--- src/rtl/pipeline_hazard_ctrl.sv ---
// Central hazard/stall/flush controller for the 5-stage RV pipeline.
// Optional performance counters are enabled with `define HAZ_PERF_CNT_EN.
module pipeline_hazard_ctrl #(
  parameter int unsigned REG_ADDR_W   = 5,
  parameter int unsigned FLUSH_CYCLES = 1,
  parameter int unsigned MDU_TIMEOUT  = 64
) (
  input  logic                  clk,
  input  logic                  rst,
  input  logic [REG_ADDR_W-1:0] id_rs1,
  input  logic [REG_ADDR_W-1:0] id_rs2,
  input  logic                  id_rs1_used,
  input  logic                  id_rs2_used,
  input  logic [REG_ADDR_W-1:0] ex_rd,
  input  logic                  ex_mem_read,
  input  logic                  ex_redirect,
  input  logic                  ex_mdu_start,
  input  logic                  mdu_done,
  input  logic                  imem_ready,
  output logic                  pc_en,
  output logic                  if_id_hold,
  output logic                  if_id_flush,
  output logic                  id_ex_flush,
  output logic                  ex_hold,
  output logic                  mdu_timeout
`ifdef HAZ_PERF_CNT_EN
  ,
  output logic [31:0]           stall_cycles,
  output logic [31:0]           flush_cycles
`endif
);

  typedef enum logic [1:0] {
    ST_RUN      = 2'd0,
    ST_FLUSH    = 2'd1,
    ST_MDU_WAIT = 2'd2
  } state_e;

  localparam logic [3:0] FLUSH_LOAD = 4'(FLUSH_CYCLES);
  localparam logic [7:0] MDU_LIMIT  = 8'(MDU_TIMEOUT);

  state_e     state_q, state_d;
  logic [3:0] flush_cnt_q, flush_cnt_d;
  logic [7:0] mdu_cnt_q, mdu_cnt_d;
  logic       timeout_q, timeout_d;
  logic       load_use;

  // x0 is hard-wired zero, so a load targeting it can never create a RAW hazard.
  assign load_use = ex_mem_read && (ex_rd != '0) &&
                    ((id_rs1_used && (id_rs1 == ex_rd)) ||
                     (id_rs2_used && (id_rs2 == ex_rd)));

  // NOTE: sequential state uses non-blocking assignments so every register
  // samples the pre-edge value of the others.
  always_ff @(posedge clk or posedge rst) begin
    if (rst) begin
      state_q     <= ST_RUN;
      flush_cnt_q <= '0;
      mdu_cnt_q   <= '0;
      timeout_q   <= 1'b0;
    end else begin
      state_q     <= state_d;
      flush_cnt_q <= flush_cnt_d;
      mdu_cnt_q   <= mdu_cnt_d;
      timeout_q   <= timeout_d;
    end
  end

  // NOTE: every combinational output gets a default first so no path
  // through the case statement can infer a latch.
  always_comb begin
    state_d     = state_q;
    flush_cnt_d = flush_cnt_q;
    mdu_cnt_d   = mdu_cnt_q;
    timeout_d   = timeout_q;
    unique case (state_q)
      ST_RUN: begin
        if (ex_redirect) begin
          if (FLUSH_CYCLES > 0) begin
            state_d     = ST_FLUSH;
            flush_cnt_d = FLUSH_LOAD;
          end
        end else if (ex_mdu_start) begin
          state_d   = ST_MDU_WAIT;
          mdu_cnt_d = '0;
        end
      end
      ST_FLUSH: begin
        if (ex_redirect) begin
          flush_cnt_d = FLUSH_LOAD;
        end else if (flush_cnt_q <= 4'd1) begin
          state_d     = ST_RUN;
          flush_cnt_d = '0;
        end else begin
          flush_cnt_d = flush_cnt_q - 4'd1;
        end
      end
      ST_MDU_WAIT: begin
        if (mdu_done) begin
          state_d = ST_RUN;
        end else begin
          if (mdu_cnt_q != MDU_LIMIT) mdu_cnt_d = mdu_cnt_q + 8'd1;
          if (mdu_cnt_d == MDU_LIMIT) timeout_d = 1'b1;
        end
      end
      default: begin
        state_d     = ST_RUN;
        flush_cnt_d = '0;
        mdu_cnt_d   = '0;
      end
    endcase
  end

  always_comb begin
    pc_en       = 1'b1;
    if_id_hold  = 1'b0;
    if_id_flush = 1'b0;
    id_ex_flush = 1'b0;
    ex_hold     = 1'b0;
    if (rst) begin
      pc_en       = 1'b0;
      if_id_flush = 1'b1;
      id_ex_flush = 1'b1;
    end else begin
      unique case (state_q)
        ST_RUN: begin
          if (ex_redirect) begin
            if_id_flush = 1'b1;
            id_ex_flush = 1'b1;
          end else if (ex_mdu_start) begin
            pc_en      = 1'b0;
            if_id_hold = 1'b1;
            ex_hold    = 1'b1;
          end else if (load_use) begin
            pc_en       = 1'b0;
            if_id_hold  = 1'b1;
            id_ex_flush = 1'b1;
          end else if (!imem_ready) begin
            pc_en       = 1'b0;
            if_id_flush = 1'b1;
          end
        end
        ST_FLUSH: begin
          if_id_flush = 1'b1;
          id_ex_flush = ex_redirect;
        end
        ST_MDU_WAIT: begin
          if (!mdu_done) begin
            pc_en      = 1'b0;
            if_id_hold = 1'b1;
            ex_hold    = 1'b1;
          end
        end
        default: ;
      endcase
    end
  end

  assign mdu_timeout = timeout_q;

`ifdef HAZ_PERF_CNT_EN
  logic [31:0] stall_cnt_q, flush_cyc_q;

  always_ff @(posedge clk or posedge rst) begin
    if (rst) begin
      stall_cnt_q <= '0;
      flush_cyc_q <= '0;
    end else begin
      if (!pc_en)      stall_cnt_q <= stall_cnt_q + 32'd1;
      if (if_id_flush) flush_cyc_q <= flush_cyc_q + 32'd1;
    end
  end

  assign stall_cycles = stall_cnt_q;
  assign flush_cycles = flush_cyc_q;
`else
  // Performance counters are compiled out; control behaviour is unchanged.
`endif

endmodule

--- config.mk ---
export PLATFORM = ihp-sg13g2
export DESIGN_NAME = pipeline_hazard_ctrl
export DESIGN_NICKNAME = d
export VERILOG_FILES = /design/src/rtl/pipeline_hazard_ctrl.sv
export SDC_FILE = /design/constraint.sdc
export NUM_CORES = 1
export LEC_CHECK = 0
export BUFFER_PORTS_ARGS = -buffer_cell sg13g2_buf_1
export CAP_MARGIN = 20
export CORE_AREA = 20 20 83 86
export DETAILED_ROUTE_END_ITERATION = 10
export DIE_AREA = 0 0 103 106
export GPL_TIMING_DRIVEN = 0
export PLACE_DENSITY = 0.68
export SYNTH_ARGS = -nofsm -noshare
export SYNTH_HDL_FRONTEND = slang
export SYNTH_SLANG_ARGS = --single-unit
--- constraint.sdc ---
create_clock -name clk -period 1.2 [get_ports clk]
set_input_delay 0 -clock clk [delete_from_list [all_inputs] [get_ports clk]]
set_output_delay 0 -clock clk [all_outputs]
set_load 0.01 [all_outputs]
* Word-level counts from Yosys, hierarchy flattened *
Index checks and enable logic that the tools add are counted.

storage, ports and cells
  word-level logic and storage cells = 79
  input port bits = 24
  output and inout bits = 6
  flip-flop bits (word level) = 15

cells by class
  $add $sub $neg = 2
  eq/ne operators = 14
  order comparisons = 1
  reduce and logical (&&, ||, !) cells = 11
  bitwise logic cells = 3
  multiplexer cells = 44

operator list
  cell                                                                     number
  8-bit 2-to-1 mux                                                         6
  8-bit one-hot mux with 3 select lines                                    1
  1-bit 2-to-1 mux                                                         22
  2-bit inequality test, second input constant                             7
  4-bit 2-to-1 mux                                                         3
  4-bit one-hot mux with 3 select lines                                    1
  5-bit == test                                                            2
  2-bit 2-to-1 mux                                                         5
  1-bit one-hot mux with 2 select lines                                    5
  8-bit by 1-bit adder with 8-bit output, second input constant            1
  8-bit by 7-bit == test with 1-bit output, second input constant          1
  8-bit by 7-bit inequality test with 1-bit output, second input constant  1
  4-bit AND reduction                                                      2
  2-bit one-hot mux with 3 select lines                                    1
  5-bit nonzero test                                                       1
  4-bit by 1-bit <= comparator with 1-bit output, second input constant    1
  1-bit logical AND                                                        4
  4-bit by 1-bit subtractor with 4-bit output, second input constant       1
  3-bit inequality test, second input constant                             1
  1-bit NOT                                                                3
  3-bit AND reduction                                                      1
  2-bit by 1-bit == test with 1-bit output, second input constant          1
  2-bit == test, second input constant                                     1
  2-bit zero test                                                          1
  2 further kinds                                                          2

* Longest topological paths before layout *
Gate-level depths: netlist of run 1.

  depth after elaboration = 9
  gate-level depth with buffers = 6
  mapped depth without buffers = 5

* Least setup slack after synthesis of run 1 *
No wires, ideal clock.

  path kind = reg-to-reg
  from = reg mdu_cnt_q[2]
  to = reg mdu_cnt_q[7]
  arrival time = 897 ps
  period minus slack after synthesis = 1018 ps
  required time = 1079 ps
  setup time = 121 ps
  slack = 182 ps
  buffers on the path = 0
  cell stages (with the launch flop) = 6
  cell sequence = dfrbpq_1 -> and4_2 -> nand3_1 -> or2_1 -> and3_1 -> or3_1

between the ends
  cells in the longest elaborated chain, start to end = 6
  elaborated cells between the ends (all ways) = 7
  classes of those cells = add/sub (1); eq/ne (1); mux (5)

RTL lines
  element                                                                                                            line  source
  start, declared                                                                                                    44    logic [7:0] mdu_cnt_q, mdu_cnt_d;
  start signal, assigned                                                                                             64    mdu_cnt_q <= mdu_cnt_d;
  8-bit by 1-bit adder with 8-bit output / 8-bit by 7-bit inequality test with 1-bit output (equally long branches)  102   if (mdu_cnt_q != MDU_LIMIT) mdu_cnt_d = mdu_cnt_q + 8'd1;
  8-bit 2-to-1 mux *                                                                                                 102
  8-bit 2-to-1 mux *                                                                                                 99    if (mdu_done) begin
  8-bit 2-to-1 mux *                                                                                                 76    unique case (state_q)
  8-bit 2-to-1 mux *                                                                                                 99
  8-bit one-hot mux with 3 select lines *                                                                            76

Mark *: on every way between the ends. The rest lies on a longest branch, timed or not. The select of a mux whose other input is x is not followed.
A chain may end at the register's enable or synchronous reset.

* Worst setup path in the final report of run 1 *
  from = reg mdu_cnt_q[0]
  to = reg mdu_cnt_q[7]

The elaborated chain is that of the path after synthesis.

==> results of run 1 <==
==> cells in the final DEF, fill, tap and decap left out, types with 5 or more instances in the layout <==
master	instances
nor3_1	5
inv_1	10
a22oi_1	5
nor2_1	9
buf_1	36
and2_1	5
buf_2	7
xor2_1	8
o21ai_1	18
dfrbpq_1	15
==> per-stage QoR <==
stage / instance area [µm²] / worst slack [ns] / std cells
floorplan: 1800 / 0.1818 / 125
global placement: 2010 / 0.1200 / 154
detailed placement: 2047 / -0.06981 / 159
CTS: 2117 / -0.02808 / 167
global route: 2163 / -0.01005 / 167
finish: 2163 / 0.06284 / 167
==> power by group through the flow <==
stage / registers, mW / logic [mW] / clock network (mW)
2_1_floorplan: 0.710 / 0.0869 / 0
3_3_place_gp: 0.712 / 0.131 / 0
3_5_place_dp: 0.714 / 0.142 / 0
4_1_cts: 0.704 / 0.146 / 0.205
5_1_grt: 0.705 / 0.173 / 0.226
6_report: 0.704 / 0.155 / 0.201
==> metal layers <==
layer / wire, µm / share of wire [%] / GRT usage [%]
Metal3: 1518 / 39 / 7.406
Metal4: 75 / 1.9 / 0
Metal5: 0 / 0 / 0
Metal2: 2261 / 59 / 15.03
==> state kept, by name (all words and copies together) (netlist names) <==
register / cells
mdu_cnt_q: 8
flush_cnt_q: 4
state_q: 2
mdu_timeout: 1
==> logic make-up (layout without fill, tap and decap cells) <==
kind of cell	after synthesis	in the layout	share of synthesized area (%)
flip-flops	15	15	40.83
buffers and inverters	14	56	4.738
AND/OR/NAND/NOR	52	52	27.02
XOR/XNOR	12	12	9.678
AO/OA/AOI/OAI	32	32	17.73
==> layout make-up <==
| cell class | count | area (µm²) | share of cell area [%] |
|---|---|---|---|
| repair buffers | 36 | 277.6 | 12.84 |
| flip-flops and latches | 15 | 734.8 | 33.98 |
| multi-input cells | 96 | 1012 | 46.81 |
| plain buffers | 4 | 30.84 | 1.426 |
| clock inverters | 1 | 5.443 | 0.2517 |
| inverters | 10 | 56.25 | 2.601 |
| clock buffers | 5 | 45.36 | 2.097 |
==> worst max-delay path, stage by stage (launching register included) <==
cell and delay, ns:
dfrbpq_1 0.25, and4_2 0.23, nand3_1 0.16, or2_1 0.15
and3_1 0.09, or3_1 0.14
==> worst paths after layout <==
kind | cells past startpoint | from | slack (ns) | end
min | 3 | ex_redirect | 0.07 | state_q[0]$_DFFE_PP0P_
min in group asynchronous | 2 | rst | 0.13 | mdu_timeout$_DFFE_PP0P_
max | 5 | mdu_cnt_q[0]$_DFFE_PP0P_ | 0.06 | mdu_cnt_q[7]$_DFFE_PP0P_
min reg2reg | 1 | mdu_timeout$_DFFE_PP0P_ | 0.29 | mdu_timeout$_DFFE_PP0P_
max in group asynchronous | 3 | rst | 0.78 | mdu_cnt_q[1]$_DFFE_PP0P_
max reg2reg | 5 | mdu_cnt_q[0]$_DFFE_PP0P_ | 0.06 | mdu_cnt_q[7]$_DFFE_PP0P_
==> repair_timing <==
action / 4_1_cts / 5_1_grt
resized for setup: 2 / 9
hold endpoints to repair: 0 / 0
endpoints found under the setup margin: 7 / 9
pin swaps: 0 / 2
setup buffers: 2 / 0
cloned: 0 / 0
==> summary.txt, run 1 <==
Layout
  – ANT cells: 0
  – Synth-to-layout area growth: 20.16%
  – Fraction of layout cells with a size suffix above 1: about a tenth
  – NumNets Final: approximately 190
  – Layout Utilization: ~57%
  – Filler cell count: ~220

Pwr
  – Worst vdd ir: between 0.004 and 0.005 V
  – Clock power frac: 19.0%
  – Comb power frac: 14.6%
  – Sw frac: between 20% and 30%
  – Power Density: around 490 nW/µm²
  – Reg power frac: between 60% and 70%
  – Switch Pwr: 215.6 µW
  – Total power: 1.060 mW
  – Internal power: 844.4 µW
  – Leakage: 109.0 nW

Setup path
  – CP Capture Type: flip-flop
  – Worst Setup Start Kind: flip-flop
  – Crit-path max FO: 7
  – Worst EP required: about 1.3 ns
  – Setup Crit Path Kind: flip-flop to flip-flop
  – Worst path arrival time: 1.21 ns

GRT
  – Largest net degree at the start of global routing: 9
  – All-Layer GR Usage: under 10%
  – GRT overflow: 0
  – Vias in the first global route: around 1,100
  – Initial antenna violation count: 0
  – Global-route wire length before repair: about 6300 µm

Floorplan
  – Die width: between 100 and 150 µm
  – I/O pin count: 30
  – Die ar.: around 11,000 µm²
  – Well Taps: 0
  – Initial Util: between 40% and 50%
  – Die span in y: approximately 110 µm
  – FP Rows: 16
  – Core area: 3774 µm²

Clock tree
  – Clock sink count: 15
  – CTS tree: done
  – Maximum clock path buffer count: 2
  – Num CTS Buffers: 5
  – H-tree depth: 2
  – CTS clk-pin slew, worst paths: roughly 0.05 ns
  – Clock root buffer: buf_2
  – Skew-Pair Late Insertion Delay: about 0.18 ns
  – Hold_buf cts: 0

Timing
  – Final worst-path cycle share: around 95%
  – Max-slew violations: 0
  – Final worst clock skew: roughly 0.0025 ns
  – Worst slew pin tran: between 0.2 and 0.25 ns
  – Setup violators final: 0
  – Relative max-transition margin: 90.53%
  – Pins over their fanout limit: 0
  – Final Hold Fails: 0
  – Fmax: between 800 and 900 MHz
  – Worst hold slack: 0.07139 ns
  – Minimum clock period: ~1.1 ns
  – Setup TNS: 0 ns

Detailed routing
  – Initial drt markers: 41
  – # DRC: 0
  – Post-route ant nets: 0
  – Avg WL per Cell: 23.08 µm
  – Via count: just over 1,000
  – Total wire length: 3855 µm
  – Vias/cell: just over 6
  – First drt pass iteration count: 4

Synth
  – Mapped Nets: around 150
  – Synth Register Bits: 15
  – Commonest cells in the netlist: o21ai_1 (18), dfrbpq_1 (15), inv_1 (10), nor2_1 (10), xor2_1 (8)
  – Top-area cell type share of the netlist area: about 40%
  – Sequential area share after synthesis: 40.83%
  – Number of distinct library cells after synthesis: 25
  – Most frequent cell after synthesis: o21ai_1
  – Syn Std Cell Area: ~1800 µm²
  – Synth area leader: dfrbpq_1
  – Synth Warn #: 1
  – Syn Inst Count: approximately 130
  – Dominant synthesized flop cell: dfrbpq_1
  – Syn_area_per_cell: between 10 and 15 µm²
  – Area contributors post-synth: dfrbpq_1 (41%), o21ai_1 (9.1%), xor2_1 (6.5%), nor2_1 (4.0%), nor3_1 (3.5%)

Status
  – Status: finished clean

Worst hold path
  – Worst hold path class: primary input to flip-flop

Job
  – Max Cap Viol: 0

Place
  – Dpl hpwl: a little over 3000 µm
  – Gp weighted congestion: 0.5485
  – Port buffer count: 29
Note: power is estimated with default switching activity, not from simulation.
==> inputs of run 2 (changes only) <==
Clock period 1.2 ns to 1.1 ns, I/O delays scaled along.
==> run 2 against run 1 <==
  * Utilization is 4.6 points higher
  * Register-to-register slack got worse by 0.02 ns
  * Count of clock-buffer cells in the layout unchanged
  * Final cell count rose by 5.4%
  * Clock power is 9% higher
  * First-iteration DRC count up 110%
  * Critical path type unchanged
  * Critical endpoint unchanged
  * Largest cell class unchanged
  * Largest power group unchanged
  * Highest routed layer unchanged
==> summary.txt, run 2 (synthesis gave the netlist of run 1 again) <==
Place
  – Placed Cells: 159 (unchanged)
  – Port buffer count: 29 (unchanged)
  – Gp weighted congestion: 0.5485 (unchanged)
  – Dpl hpwl: 3035 µm (unchanged)
  – Place WS: -0.1698 ns (-0.1000 ns)

Detailed routing
  – Initial drt markers: 86 (+110%)
  – Vias/cell: 5.852 (-4.6%)
  – Post-route ant nets: 0 (unchanged)
  – WL Metal3: 1562 µm (+2.9%)
  – Avg WL per Cell: 22.47 µm (-2.7%)
  – Via count: 1,030 (+0.59%)
  – Max layer used: Metal4
  – Total wire length: 3955 µm (+2.6%)
  – WL Metal4: 46 µm (-39%)
  – Metal2 WL: 2346 µm (+3.8%)
  – First drt pass iteration count: 4 (unchanged)
  – # DRC: 0 (unchanged)

Setup path
  – Crit-path max FO: 5 (-2)
  – Worst Setup Start Kind: flip-flop
  – Worst path max stage delay: 0.22 ns (-0.03 ns)
  – Setup Crit Path Kind: flip-flop to flip-flop
  – Worst EP required: 1.18 ns (-0.10 ns)
  – Worst path arrival time: 1.13 ns (-0.08 ns)
  – CP Cell Sequence: and4_2 -> nand3_1 -> or2_1 -> and3_1 -> or3_1
  – CP Capture Type: flip-flop
  – Slowest stage cell, crit path: dfrbpq_2

Pwr
  – Clock power frac: 18.3% (-0.7 points)
  – Comb power frac: 17.6% (+3.0 points)
  – Sw frac: 20.38% (+0.043 points)
  – Power Density: 514.7 nW/µm² (+5.0%)
  – Total power: 1.202 mW (+13%)
  – Worst vdd ir: 0.007529 V (+51%)
  – Switch Pwr: 245.0 µW (+14%)
  – Internal power: 956.8 µW (+13%)
  – Reg power frac: 64.1% (-2.3 points)
  – Leakage: 103.8 nW (-4.7%)

Layout
  – Commonest non-fill, non-tap cells in the layout: buf_1 (43), o21ai_1 (18), inv_1 (10), dfrbpq_1 (10)
  – Filler cell count: 201 (-7.4%)
  – Area of the multi-input gates: 1023 µm² (+1.1%)
  – Layout Cells excl Fill: 176 (+5.4%)
  – Fraction of layout cells with a size suffix above 1: 14.77% (+4.6 points)
  – Top reg by flops: mdu_cnt_q
  – Max FFs per register: 8 (unchanged)
  – Synth-to-layout area growth: 29.74%
  – ANT cells: 0 (unchanged)
  – Register Area: 743.9 µm² (+1.2%)
  – Biggest regs: mdu_cnt_q: 8 flops, flush_cnt_q: 4 flops, state_q: 2 flops
  – NumNets Final: 201 (+4.7%)
  – Most common cell after layout, fill and taps aside: buf_1

Clock tree
  – CTS clk-pin slew, worst paths: 0.05 ns (about the same)
  – Skew-Pair Late Insertion Delay: 0.19 ns (about the same)
  – Hold_buf cts: 0 (unchanged)
  – H-tree depth: 2 (unchanged)
  – Num CTS Buffers: 5 (unchanged)
  – Clock sink count: 15 (unchanged)
  – Clock root buffer: buf_2
  – Maximum clock path buffer count: 2 (unchanged)
  – CTS tree: done

GRT
  – GRT overflow: 0 (unchanged)
  – All-Layer GR Usage: 5.327% (+0.0096 points)
  – Largest net degree at the start of global routing: 9 (unchanged)
  – Vias in the first global route: 1,058 (unchanged)
  – Initial antenna violation count: 0 (unchanged)
  – Global-route wire length before repair: 6278 µm (+0.22%)

Floorplan
  – I/O pin count: 30 (unchanged)
  – Well Taps: 0 (unchanged)
  – Die width: 103 µm (unchanged)
  – Die span in y: 106 µm (unchanged)
  – Initial Util: 47.69% (unchanged)
  – FP Rows: 16 (unchanged)
  – Core area: 3774 µm² (unchanged)
  – Die ar.: 10,920 µm² (unchanged)

Timing
  – Worst slew pin tran: 0.2360 ns (-0.001526 ns)
  – Fmax: 948.5 MHz (+7.9%)
  – Final worst-path cycle share: 95.84% (+1.1 points)
  – Final worst clock skew: 0.003062 ns (+0.0005395 ns)
  – Final Hold Fails: 0 (unchanged)
  – Minimum clock period: 1.054 ns (-0.08290 ns)
  – Setup violators final: 0 (unchanged)
  – Max-slew violations: 0 (unchanged)
  – Final setup margin: 0.04574 ns (-0.01710 ns)
  – Relative max-transition margin: 90.59% (about the same)
  – Pins over their fanout limit: 0 (unchanged)

Status
  – Status: finished clean

Worst hold path
  – Worst hold path class: primary input to flip-flop

Job
  – Max Cap Viol: 0 (unchanged)
[run 2: changes by cell type in the layout (fill, tap and decap cells not counted), moves of 2 or more]
cell      before  now
buf_4          2    0
dfrbpq_2       0    5
buf_8          0    4
buf_1         36   43
dfrbpq_1      15   10
[run 2: per-stage QoR]
stage	instance area (µm²)	hold slack [ns]	TNS (ns)	utilization, %
floorplan	1800	0.04373	0	-
global placement	2010	0.2310	0	53.27
detailed placement	2047	0.2445	-0.7830	54.23
CTS	2165	0.06448	0	57.36
global route	2335	0.06059	-0.007628	61.88
finish	2335	0.06806	0	61.88
[run 2: area by class of cell]
class | count | area share, %
inverter | 10 | 2.409
clock inverter | 1 | 0.2331
buffer | 2 | 2.020
multi-input combinational | 96 | 43.82
sequential | 15 | 31.86
clock buffer | 5 | 1.943
timing repair buffer | 47 | 17.72
[run 2: path summary, 6_finish.rpt]
check | slack, ns | endpoint | start | depth (start not counted)
max | 0.05 | mdu_cnt_q[7]$_DFFE_PP0P_ | mdu_cnt_q[2]$_DFFE_PP0P_ | 5
min | 0.07 | state_q[0]$_DFFE_PP0P_ | ex_redirect | 3
max reg2reg | 0.05 | mdu_cnt_q[7]$_DFFE_PP0P_ | mdu_cnt_q[2]$_DFFE_PP0P_ | 5
min reg2reg | 0.29 | mdu_timeout$_DFFE_PP0P_ | mdu_timeout$_DFFE_PP0P_ | 1
max in group asynchronous | 0.67 | mdu_cnt_q[1]$_DFFE_PP0P_ | rst | 3
min in group asynchronous | 0.13 | mdu_timeout$_DFFE_PP0P_ | rst | 2
[run 2: per-layer routing]
layer,vias to the layer above,GRT usage (%)
Metal1,552,-
Metal2,466,15.08
Metal3,12,7.406
Metal4,0,0
Metal5,-,0
[run 2: critical path, delay by kind of cell (launching register included)]
family	cells	cell delay, ns
flops	1	0.22
simple gates	5	0.73
[run 2: power by group through the flow]
stage / sequential, mW / combinational [mW] / clock (mW)
after detailed placement: 0.779 / 0.155 / 0
after global placement: 0.777 / 0.143 / 0
after global routing: 0.771 / 0.232 / 0.247
final: 0.771 / 0.211 / 0.220
after CTS: 0.769 / 0.168 / 0.224
after floorplan: 0.775 / 0.0948 / 0
[run 2: timing repair]
| action | CTS | global route |
|---|---|---|
| setup endpoints to repair | 10 | 10 |
| pin swaps | 3 | 7 |
| setup buffers | 3 | 10 |
| gates resized for setup | 12 | 15 |
==> inputs of run 3 (changes only) <==
Settings changed: ABC_AREA set to 1, PLACE_DENSITY 0.68 to 0.72.
==> run 3 against run 2 <==
  * Flip-flop and latch count unchanged
  * Non-clock buffer count shrank 12
  * Via count increased by 2.7%
  * Combinational power down 8%
  * Worst hold slack lost 0.042 ns
  * Total power up 0.53%
  * Synthesized cell count rose by 26%
  * Critical path type unchanged
  * Largest power group unchanged
==> summary.txt, run 3 <==
Status
  – Status: finished clean

Synth
  – Post-synthesis compound-gate area fraction: 10.98% (-6.8 points)
  – Syn Inst Count: 158 (+26%)
  – Multiplexer area fraction after synthesis: 0% (unchanged)
  – Synth area leader: dfrbpq_1
  – Most frequent cell after synthesis: nand2_1
  – Largest family of logic cells by synthesized area: simple AND/OR/NAND/NOR gates
  – Dominant synthesized flop cell: dfrbpq_1
  – Top-area cell type share of the netlist area: 37.67% (-3.2 points)
  – Number of distinct library cells after synthesis: 22 (-12%)
  – Commonest cells in the netlist: nand2_1 (38), inv_1 (29), dfrbpq_1 (15), o21ai_1 (12), nor2_1 (10)
  – Syn_area_per_cell: 12.34 µm² (-14%)
  – Synth Warn #: 1 (unchanged)
  – Syn Std Cell Area: 1950 µm² (+8.4%)
  – Xor-xnor portion of the synthesized cell area: 6.698% (-3.0 points)
  – Area contributors post-synth: dfrbpq_1 (38%), nand2_1 (14%), inv_1 (8.1%), o21ai_1 (5.6%), nand3_1 (4.2%)
  – Area share of and/or/nand/nor cells after synthesis: 36.56% (+9.5 points)
  – Synth Register Bits: 15 (unchanged)
  – Mapped Nets: 182 (+22%)
  – Sequential area share after synthesis: 37.67% (-3.2 points)

Clock tree
  – Num CTS Buffers: 5 (unchanged)
  – CTS clk-pin slew, worst paths: 0.05 ns (about the same)
  – Maximum clock path buffer count: 2 (unchanged)
  – H-tree depth: 2 (unchanged)
  – Skew-Pair Late Insertion Delay: 0.18 ns (about the same)
  – Hold_buf cts: 0 (unchanged)
  – Clock sink count: 15 (unchanged)
  – CTS tree: done
  – Clock root buffer: buf_2

Layout
  – Biggest regs: mdu_cnt_q: 8 flops, flush_cnt_q: 4 flops, state_q: 2 flops
  – Post-route cell area: 2299 µm² (-1.6%)
  – ANT cells: 0 (unchanged)
  – Layout Utilization: 60.91% (-0.96 points)
  – Commonest non-fill, non-tap cells in the layout: nand2_1 (38), buf_1 (35), inv_1 (30)
  – Synth-to-layout area growth: 17.86%
  – Max FFs per register: 8 (unchanged)
  – Top reg by flops: mdu_cnt_q
  – Most common cell after layout, fill and taps aside: nand2_1
  – Layout Cells excl Fill: 201 (+14%)
  – NumNets Final: 226 (+12%)
  – Fraction of layout cells with a size suffix above 1: 11.44% (-3.3 points)

Timing
  – Worst hold slack: 0.02590 ns (-0.04217 ns)
  – Final setup margin: 0.06433 ns (+0.01860 ns)
  – Final worst-path cycle share: 94.15% (-1.7 points)
  – Pins over their fanout limit: 0 (unchanged)
  – Final Hold Fails: 0 (unchanged)
  – Max-slew violations: 0 (unchanged)
  – Relative max-transition margin: 90.88% (+0.29 points)
  – RSZ-0062 raised after global routing: no
  – Fmax: 965.6 MHz (+1.8%)
  – Minimum clock period: 1.036 ns (-0.01860 ns)
  – Setup TNS: 0 ns (unchanged)
  – Worst slew pin tran: 0.2288 ns (-0.007211 ns)
  – Final worst clock skew: 0.004182 ns (+0.001119 ns)
  – Setup violators final: 0 (unchanged)

Floorplan
  – FP Rows: 16 (unchanged)
  – Die ar.: 10,920 µm² (unchanged)
  – Die width: 103 µm (unchanged)
  – I/O pin count: 30 (unchanged)
  – Core area: 3774 µm² (unchanged)
  – Well Taps: 0 (unchanged)
  – Initial Util: 51.68% (+4.0 points)
  – Die span in y: 106 µm (unchanged)

Detailed routing
  – First drt pass iteration count: 4 (unchanged)
  – # DRC: 0 (unchanged)
  – Via count: 1,058 (+2.7%)
  – Initial drt markers: 27 (-69%)
  – Vias/cell: 5.264 (-10%)
  – Post-route ant nets: 0 (unchanged)
  – Total wire length: 3862 µm (-2.4%)
  – Avg WL per Cell: 19.21 µm (-14%)

Setup path
  – Worst path arrival time: 1.10 ns (-0.03 ns)
  – Setup Crit Path Kind: flip-flop to flip-flop
  – Reg2reg path depth: 7 (+2)
  – CP Capture Type: flip-flop
  – Worst EP required: 1.16 ns (-0.02 ns)
  – Worst Setup Start Kind: flip-flop
  – Crit-path max FO: 5 (unchanged)

Place
  – Port buffer count: 29 (unchanged)
  – Placed Cells: 190 (+19%)
  – Dpl hpwl: 3182 µm (+4.8%)
  – Area post-placement: 2183 µm² (+6.6%)
  – Gp weighted congestion: 0.5456 (-0.53%)
  – Place WS: 0.01847 ns (+0.1883 ns)

GRT
  – Vias in the first global route: 1,062 (+0.38%)
  – GRT overflow: 0 (unchanged)
  – Initial antenna violation count: 0 (unchanged)
  – Largest net degree at the start of global routing: 9 (unchanged)
  – All-Layer GR Usage: 5.366% (+0.039 points)
  – Global-route wire length before repair: 6336 µm (+0.92%)

Pwr
  – Total power: 1.208 mW (+0.53%)
  – Power Density: 525.6 nW/µm² (+2.1%)
  – Leakage: 101.7 nW (-2.0%)
  – Worst vdd ir: 0.008157 V (+8.3%)

Worst hold path
  – Worst hold path class: primary input to flip-flop
  – WHS Path Cells: 3 (unchanged)

Job
  – Max Cap Viol: 0 (unchanged)
run 3: cell count changes after synthesis, sizes merged, moves of 3 or more:
| cell | delta |
|---|---|
| inv | +19 |
| nor2 | +4 |
| nand2 | +34 |
| nand3 | +5 |
| a21oi | +4 |
| buf | -4 |
| a22oi | -5 |
| o21ai | -6 |
| xor2 | -4 |
| a21o | -3 |
| and2 | -4 |
run 3: layer usage:
metal,wire [µm],part of all wire [%],GRT usage (%)
Metal2,2273,59,14.80
Metal3,1514,39,7.637
Metal4,75,1.9,0.1379
Metal5,0,0,0
run 3: kinds of logic (layout without fill, tap and decap cells):
group           after synthesis  in the layout
simple gates                 83             83
buf+inv                      29             72
compound gates               22             22
flops                        15             15
xor+xnor                      9              9
run 3: layout make-up:
cell class                      count  area (µm²)
Sequential cell                    15       742.1
Clock buffer                        5       45.36
Multi-Input combinational cell    114        1076
Clock inverter                      1       5.443
Inverter                           29       157.9
Fill cell                         210        1475
Timing Repair Buffer               37       272.2
run 3: worst paths after layout:
path / start / end / slack [ns]
max in group asynchronous: rst / flush_cnt_q[2]$_DFFE_PP0P_ / 0.43
hold reg to reg: flush_cnt_q[3]$_DFFE_PP0P_ / flush_cnt_q[3]$_DFFE_PP0P_ / 0.29
min in group asynchronous: rst / mdu_cnt_q[7]$_DFFE_PP0P_ / 0.13
hold / removal: ex_mdu_start / state_q[1]$_DFFE_PP0P_ / 0.03
setup / recovery: mdu_cnt_q[1]$_DFFE_PP0P_ / mdu_timeout$_DFFE_PP0P_ / 0.06
setup reg to reg: mdu_cnt_q[1]$_DFFE_PP0P_ / mdu_timeout$_DFFE_PP0P_ / 0.06
run 3: repair_timing:
action                                  CTS  global route
setup buffers                             2             3
resized for setup                         0             7
pin swaps                                 1             2
gates cloned                              0             0
endpoints found under the setup margin    1             7
hold endpoints to repair                  0             0
run 3: critical path, cell delays in order (launching register included):
cell      delay [ns]
dfrbpq_2        0.22
nand3_1         0.15
nor2_2          0.12
buf_1           0.09
xnor2_1         0.10
nor3_2          0.10
nand3_1         0.10
nand2b_2        0.04
run 3: power by group:
| part | internal (mW) | switching, mW |
|---|---|---|
| Clock | 0.0923 | 0.115 |
| Combinational | 0.0784 | 0.116 |
| Sequential | 0.777 | 0.0295 |
| Total | 0.947 | 0.261 |
